`config.mk`:
```
export PLATFORM = ihp-sg13g2
export DESIGN_NAME = elastic_pipeline
export DESIGN_NICKNAME = d
export VERILOG_FILES = /design/src/rtl/elastic_pipeline.sv
export SDC_FILE = /design/constraint.sdc
export NUM_CORES = 1
export LEC_CHECK = 0
export BUFFER_PORTS_ARGS = -buffer_cell sg13g2_buf_2
export CORE_MARGIN = 18
export CORE_UTILIZATION = 46
export CTS_CLUSTER_SIZE = 7
export DETAILED_ROUTE_END_ITERATION = 12
export PLACE_DENSITY = 0.63
export SETUP_SLACK_MARGIN = 0.05
export SKIP_LAST_GASP = 1
export SYNTH_ARGS = -nofsm -noshare
export SYNTH_HDL_FRONTEND = slang
export SYNTH_SLANG_ARGS = --single-unit
export TNS_END_PERCENT = 10
```
`constraint.sdc`:
```
create_clock -name clk -period 3.1 [get_ports clk]
set_clock_uncertainty 0.1 [all_clocks]
set_input_delay 0.31 -clock clk [delete_from_list [all_inputs] [get_ports clk]]
set_output_delay 0.31 -clock clk [all_outputs]
set_load 0.05 [all_outputs]
```
`src/rtl/elastic_pipeline.sv`:
```
// elastic_pipeline: DEPTH cascaded valid/ready stages, either 2-entry skid buffers
// with registered ready or 1-entry pass-through registers, with an occupancy count.
module elastic_pipeline #(
  parameter int DATA_WIDTH = 32,
  parameter int DEPTH = 2,
  parameter int REG_READY = 1,
  localparam int CAP = DEPTH * ((REG_READY != 0) ? 2 : 1),
  localparam int OCC_W = $clog2(CAP + 1)
) (
  input  logic                  clk,
  input  logic                  rst,
  input  logic                  flush,
  input  logic                  in_valid,
  output logic                  in_ready,
  input  logic [DATA_WIDTH-1:0] in_data,
  output logic                  out_valid,
  input  logic                  out_ready,
  output logic [DATA_WIDTH-1:0] out_data,
  output logic [OCC_W-1:0]      occupancy
);
  logic                  v [DEPTH+1];
  logic                  r [DEPTH+1];
  logic [DATA_WIDTH-1:0] d [DEPTH+1];
  assign v[0] = in_valid & ~flush;
  assign d[0] = in_data;
  assign r[DEPTH] = out_ready & ~flush;
  assign in_ready = r[0] & ~flush;
  assign out_valid = v[DEPTH] & ~flush;
  assign out_data = d[DEPTH];
  for (genvar k = 0; k < DEPTH; k++) begin : g_stage
    if (REG_READY != 0) begin : g_skid
      logic                  mv, sv;
      logic [DATA_WIDTH-1:0] md, sd;
      assign r[k] = ~sv;
      assign v[k+1] = mv;
      assign d[k+1] = md;
      // Main entry refills from skid before taking new input, keeping order.
      always_ff @(posedge clk)
        if (rst) begin
          mv <= 1'b0;
          sv <= 1'b0;
          md <= '0;
          sd <= '0;
        end else if (flush) begin
          mv <= 1'b0;
          sv <= 1'b0;
        end else if (!mv || r[k+1]) begin
          mv <= sv | v[k];
          sv <= 1'b0;
          if (sv) md <= sd;
          else if (v[k]) md <= d[k];
        end else if (v[k] && !sv) begin
          sv <= 1'b1;
          sd <= d[k];
        end
    end else begin : g_pass
      logic                  rv;
      logic [DATA_WIDTH-1:0] rd;
      assign r[k] = ~rv | r[k+1];
      assign v[k+1] = rv;
      assign d[k+1] = rd;
      always_ff @(posedge clk)
        if (rst) begin
          rv <= 1'b0;
          rd <= '0;
        end else if (flush) rv <= 1'b0;
        else if (r[k]) begin
          rv <= v[k];
          if (v[k]) rd <= d[k];
        end
    end
  end
  always_ff @(posedge clk)
    occupancy <= (rst || flush) ? '0
               : occupancy + OCC_W'(in_valid && in_ready) - OCC_W'(out_valid && out_ready);
endmodule

```
==> impl_metrics.env, run 1 <==
export IMPL_final_setup_tns_ns=0
export IMPL_ys_ff_latch=135
export IMPL_htree_levels=5
export IMPL_hpwlAfterDp_um=16400
export IMPL_slew_headroom_pct=84.3
export IMPL_report_final_slew_viol_count=0
export IMPL_design_die_area_mm2=0.0400
export IMPL_cts_sinks=135
export IMPL_final_util_pct=58.0
export IMPL_synth_cells=682
export IMPL_start_util_pct=46.6
export IMPL_drive_above_1_share_pct=19.4
export IMPL_ant_nets=0
export IMPL_path_class="flop to flop"
export IMPL_syn_area_per_cell_um2=18.2
export IMPL_synth_area_top_cells="dfrbpq_1, mux2_1, nor2_1"
export IMPL_max_stage_delay_ns=0.32
export IMPL_clkLatencyLatePin_ns=0.38
export IMPL_failed_checks="max-fanout violations"
export IMPL_rsz0062_at_grt="false"
export IMPL_nFillCells=1425
export IMPL_clk_pin_slew_ns=0.03
export IMPL_ys_warn_count=1
export IMPL_crit_top_cell="buf_1"
export IMPL_drt_iter0_drc=138
export IMPL_tritoncts="built"
export IMPL_cts_resized_gates=0
export IMPL_grt_total_usage_pct=7.46
export IMPL_fmaxAchievable_mhz=577
export IMPL_hold_depth=3
export IMPL_whs_ns=0.0249
export IMPL_antenna_found_initial=0
export IMPL_critPathArrivalTime_ns=1.89
export IMPL_cp_cell_sequence="buf_1 > nand4_1 > buf_1 > buf_1 > buf_1 > nand2_1 > a21oi_2"
export IMPL_seq_area_frac_synth_pct=53.4
export IMPL_synth_top_area_share_pct=53.4
export IMPL_wl_metal2_um=10900
export IMPL_dr_pass1_iters=4
export IMPL_gp_congestion=0.504
export IMPL_period_needed_ns=1.73
export IMPL_rr_worst_depth=7
export IMPL_hold_violations=0
export IMPL_nNetsFinal=1003
export IMPL_slowest_stage="nand4_1"
export IMPL_finalWirelength_um=21500
export IMPL_power_leakage_nw=787
export IMPL_drv_cap=0
export IMPL_port_buffers=73
export IMPL_synth_common_cells="dfrbpq_1, nor2_1, nand2_1"
export IMPL_drv_fanout=1
export IMPL_synthFlopType="dfrbpq_1"
export IMPL_grt_pass1_vias=5641
export IMPL_required_ns=3.26
export IMPL_synthToLayoutAreaGrowth_pct=24.6
export IMPL_dr_wl_metal4_um=52
export IMPL_tap_cells=0
export IMPL_crit_fanout=8
export IMPL_max_slew_worst_pin_slew_ns=0.393
export IMPL_dr_total_vias=5023
export IMPL_cts_buffers=49
export IMPL_yosysTopAreaCell="dfrbpq_1"
export IMPL_clockBufferDepth=3
export IMPL_die_height_um=200
export IMPL_cts_setup_buffers=0
export IMPL_wl_metal3_um=10600
export IMPL_status="complete, but fails checks"
export IMPL_ir_drop_mv=3.55
export IMPL_boundaryPins=74
export IMPL_gr_total_overflow=0
export IMPL_min_path_type="input pin to flop"
export IMPL_grt_pass1_wl_um=34600
export IMPL_cts_root_buffer="buf_8"
export IMPL_drc=0
export IMPL_period_share_pct=55.9
export IMPL_die_w_um=200
export IMPL_setup_viol=0
export IMPL_grt_max_degree=17
export IMPL_core_area_mm2=0.0266
export IMPL_antennaDiodeCount=0
export IMPL_critPathLaunchType="flop"
export IMPL_wl_per_cell_um=22.2
export IMPL_synthesis_area_mm2=0.0124
export IMPL_worstSetupEndpointType="flop"
export IMPL_power_density_mw_per_mm2=311
export IMPL_ys_types=30
export IMPL_num_rows=43
export IMPL_avgViaCountPerCell=5.17
-- through the flow --
step	total power [mW]	cells	setup WS (ns)	area, um^2
2_1_floorplan	2.58	816	1.76	13400
3_3_place_gp	2.64	898	1.33	13600
3_5_place_dp	2.64	898	1.28	13600
4_1_cts	4.82	959	1.30	15200
5_1_grt	4.96	971	1.25	15400
6_report	4.80	971	1.37	15400
-- sequential cells by signal (all words and copies together), names as in the netlist --
name / cells
g_stage.g_skid.mv: 2
g_stage.g_skid.sv: 2
out_data: 32
g_stage.g_skid.sd: 64
g_stage.g_skid.md: 32
occupancy: 3
-- final cells by class --
type / instances / area, um^2 / share of cell area (%)
clock buffers: 49 / 1500 / 9.74
tie cells: 135 / 980 / 6.35
repair buffers: 156 / 1420 / 9.19
multi-input cells: 489 / 4880 / 31.6
flip-flops and latches: 135 / 6610 / 42.8
clock inverters: 7 / 38.1 / 0.247
-- kinds of logic (layout without fill, tap and decap cells) --
kind of cell,Yosys count,count (layout),synth area share (%)
AOI/OAI and AO/OA,69,69,6.43
xor gates and xnor gates,2,2,0.234
buffers and inverters,57,212,7.12
DFF,135,135,53.4
muxes,66,66,9.67
other,1,135,0.0586
and+or+nand+nor,352,352,23.1
-- worst paths after layout --
check | end | from | slack [ns]
setup / recovery | g_stage[0].g_skid.sd[8] | g_stage[1].g_skid.sv | 1.37
hold reg to reg | g_stage[1].g_skid.sd[7] | g_stage[1].g_skid.sd[7] | 0.20
hold / removal | g_stage[0].g_skid.sd[28] | in_data[28] | 0.02
setup reg to reg | g_stage[0].g_skid.sd[8] | g_stage[1].g_skid.sv | 1.37
-- critical path: cells and delay by family, from the launching register on --
family / cells / cell delay, ns
buf+inv: 4 / 0.81
simple gates: 2 / 0.42
flops: 1 / 0.23
compound gates: 1 / 0.07
-- layer usage --
layer / track usage, % / up-vias / share of wire (%)
Metal5: 0 / - / 0
Metal4: 0 / 0 / 0.24
Metal3: 13.5 / 19 / 49
Metal2: 16.7 / 2211 / 50
Metal1: - / 2793 / -
-- timing repair --
action,4_1_cts,5_1_grt
hold buffers,5,12
endpoints found under the setup margin,0,0
endpoints found under the hold margin,5,12
-- power breakdown --
| part | switching [mW] | internal (mW) | total [mW] |
|---|---|---|---|
| Combinational | 0.122 | 0.0804 | 0.203 |
| Clock | 0.626 | 1.53 | 2.16 |
| Sequential | 0.0204 | 2.41 | 2.43 |
-- cells in the final DEF (no fill, tap or decap), types with 17 or more instances in the layout --
cell	n
a21oi_1	37
a21oi_2	31
nand2_2	30
buf_2	73
tiehi	135
dlygate4sd3_1	17
mux2_1	66
nor2_1	135
buf_1	66
dfrbpq_1	135
nand2_1	100
nor3_1	66
buf_8	33
Note: power is estimated with default switching activity, not from simulation.
==> run 2, diff against run 1 <==
PLACE_DENSITY = 0.66   (was 0.63)
clock period = 1.4 ns   (was 3.1 ns; I/O delays follow)
==> impl_metrics.env, run 2 (synthesis results as in run 1) <==
export IMPL_hold_violations=0
export IMPL_htree_levels=5
export IMPL_cts_resized_gates=0
export IMPL_dr_pass1_iters=4
export IMPL_core_area_mm2=0.0266
export IMPL_antenna_found_initial=0
export IMPL_clkLatencyLatePin_ns=0.37
export IMPL_tritoncts="built"
export IMPL_drive_above_1_share_pct=20.1
export IMPL_top_register="g_stage.g_skid.sd"
export IMPL_antennaDiodeCount=0
export IMPL_wl_metal2_um=11000
export IMPL_cts_sinks=135
export IMPL_crit_buf_inv=2
export IMPL_avgViaCountPerCell=5.23
export IMPL_power_density_mw_per_mm2=668
export IMPL_multi_input_area_mm2=0.00488
export IMPL_wl_per_cell_um=21.5
export IMPL_die_height_um=200
export IMPL_finalWirelength_um=21500
export IMPL_final_setup_tns_ns=0
export IMPL_min_from="rst"
export IMPL_final_cell_mix="nor2_1, dfrbpq_1, tiehi, nand2_1, buf_2"
export IMPL_failed_checks="max-fanout violations"
export IMPL_worstSetupStartpoint="g_stage[0].g_skid.sv"
export IMPL_boundaryPins=74
export IMPL_drv_fanout=1
export IMPL_setup_viol=0
export IMPL_nNetsFinal=1035
export IMPL_path_class="flop to output port"
export IMPL_drt_iter0_drc=145
export IMPL_gp_congestion=0.514
export IMPL_tap_cells=0
export IMPL_gr_total_overflow=0
export IMPL_ant_nets=0
export IMPL_slowest_stage="dfrbpq_1"
export IMPL_final_util_pct=60.0
export IMPL_grt_pass1_wl_um=35000
export IMPL_status="complete, but fails checks"
export IMPL_synthToLayoutAreaGrowth_pct=28.8
export IMPL_report_final_slew_viol_count=0
export IMPL_drv_cap=0
export IMPL_start_util_pct=46.6
export IMPL_wl_metal3_um=10400
export IMPL_dr_wl_metal4_um=152
export IMPL_num_rows=43
export IMPL_period_needed_ns=1.28
export IMPL_slew_headroom_pct=89.0
export IMPL_largest_reg_flops=64
export IMPL_cts_buffers=49
export IMPL_clockBufferDepth=3
export IMPL_whs_ns=0.0407
export IMPL_power_leakage_nw=766
export IMPL_drc=0
export IMPL_cp_cell_sequence="nor2_2 > buf_1 > buf_2"
export IMPL_required_ns=1.16
export IMPL_ir_drop_mv=7.37
export IMPL_max_slew_worst_pin_slew_ns=0.275
export IMPL_critPathLaunchType="flop"
export IMPL_nFillCells=1392
export IMPL_cts_root_buffer="buf_8"
export IMPL_worstSetupEndpointType="output port"
export IMPL_design_die_area_mm2=0.0400
export IMPL_min_path_type="input pin to flop"
export IMPL_rsz0062_at_grt="false"
export IMPL_dr_total_vias=5241
export IMPL_crit_fanout=6
export IMPL_pre_cts_slack_ns=0.148
export IMPL_critPathArrivalTime_ns=1.04
export IMPL_port_buffers=73
export IMPL_grt_max_degree=17
export IMPL_grt_pass1_vias=5857
export IMPL_grt_total_usage_pct=7.47
export IMPL_r2r_start="g_stage[1].g_skid.sv"
export IMPL_clk_pin_slew_ns=0.03
export IMPL_critPathTopFamily="buffers and inverters"
export IMPL_die_w_um=200
export IMPL_period_share_pct=91.5
export IMPL_fmaxAchievable_mhz=781
export IMPL_max_stage_delay_ns=0.24
export IMPL_regArea_mm2=0.00661
export IMPL_worst_slack_ns=0.119
export IMPL_hpwlAfterDp_um=16500
-- run 2: changes by cell type in the layout (fill, tap and decap cells not counted) --
cell,before,now
buf_2,73,80
buf_8,33,40
dlygate4sd3_1,17,34
buf_1,66,67
-- run 2: through the flow --
step | cells | instance area [um^2] | total power, mW
after floorplan | 816 | 13400 | 5.72
after global placement | 913 | 13900 | 5.84
after detailed placement | 913 | 13900 | 5.85
after CTS | 1003 | 16000 | 10.7
after global routing | 1003 | 16000 | 11.0
final | 1003 | 16000 | 10.7
-- run 2: cell type report --
| cell class | count | area share, % |
|---|---|---|
| Sequential cell | 135 | 41.5 |
| Multi-Input combinational cell | 489 | 30.6 |
| Timing Repair Buffer | 188 | 12.1 |
| Clock buffer | 49 | 9.43 |
| Tie cell | 135 | 6.14 |
| Clock inverter | 7 | 0.239 |
-- run 2: what timing repair did --
action | CTS | global route
hold endpoints to repair | 61 | 0
hold buffers | 34 | 0
setup buffers | 0 | 0
-- run 2: layer usage --
| layer | global-route usage [%] | part of all wire (%) |
|---|---|---|
| Metal5 | 0 | 0 |
| Metal2 | 17.2 | 51 |
| Metal3 | 13.0 | 48 |
| Metal4 | 0.0555 | 0.71 |
-- run 2: path summary, 6_finish.rpt --
| check | end | slack [ns] | cells after the start |
|---|---|---|---|
| worst min-delay path | g_stage[0].g_skid.md[17] | 0.04 | 3 |
| worst min register to register | g_stage[1].g_skid.sd[12] | 0.20 | 2 |
| worst max-delay path | in_ready | 0.12 | 3 |
| worst max register to register | out_data[9] | 0.14 | 5 |
-- run 2: worst reg2reg max path, stage by stage, from the launching register on --
cell and delay, ns:
dfrbpq_1 0.25, buf_1 0.22, buf_1 0.25, mux2_1 0.22
nor2_1 0.06, nor3_1 0.04
-- run 2: power breakdown --
part | internal [mW] | switching (mW) | total (mW)
combinational | 0.211 | 0.279 | 0.490
clock | 3.40 | 1.39 | 4.78
sequential | 5.34 | 0.0452 | 5.38
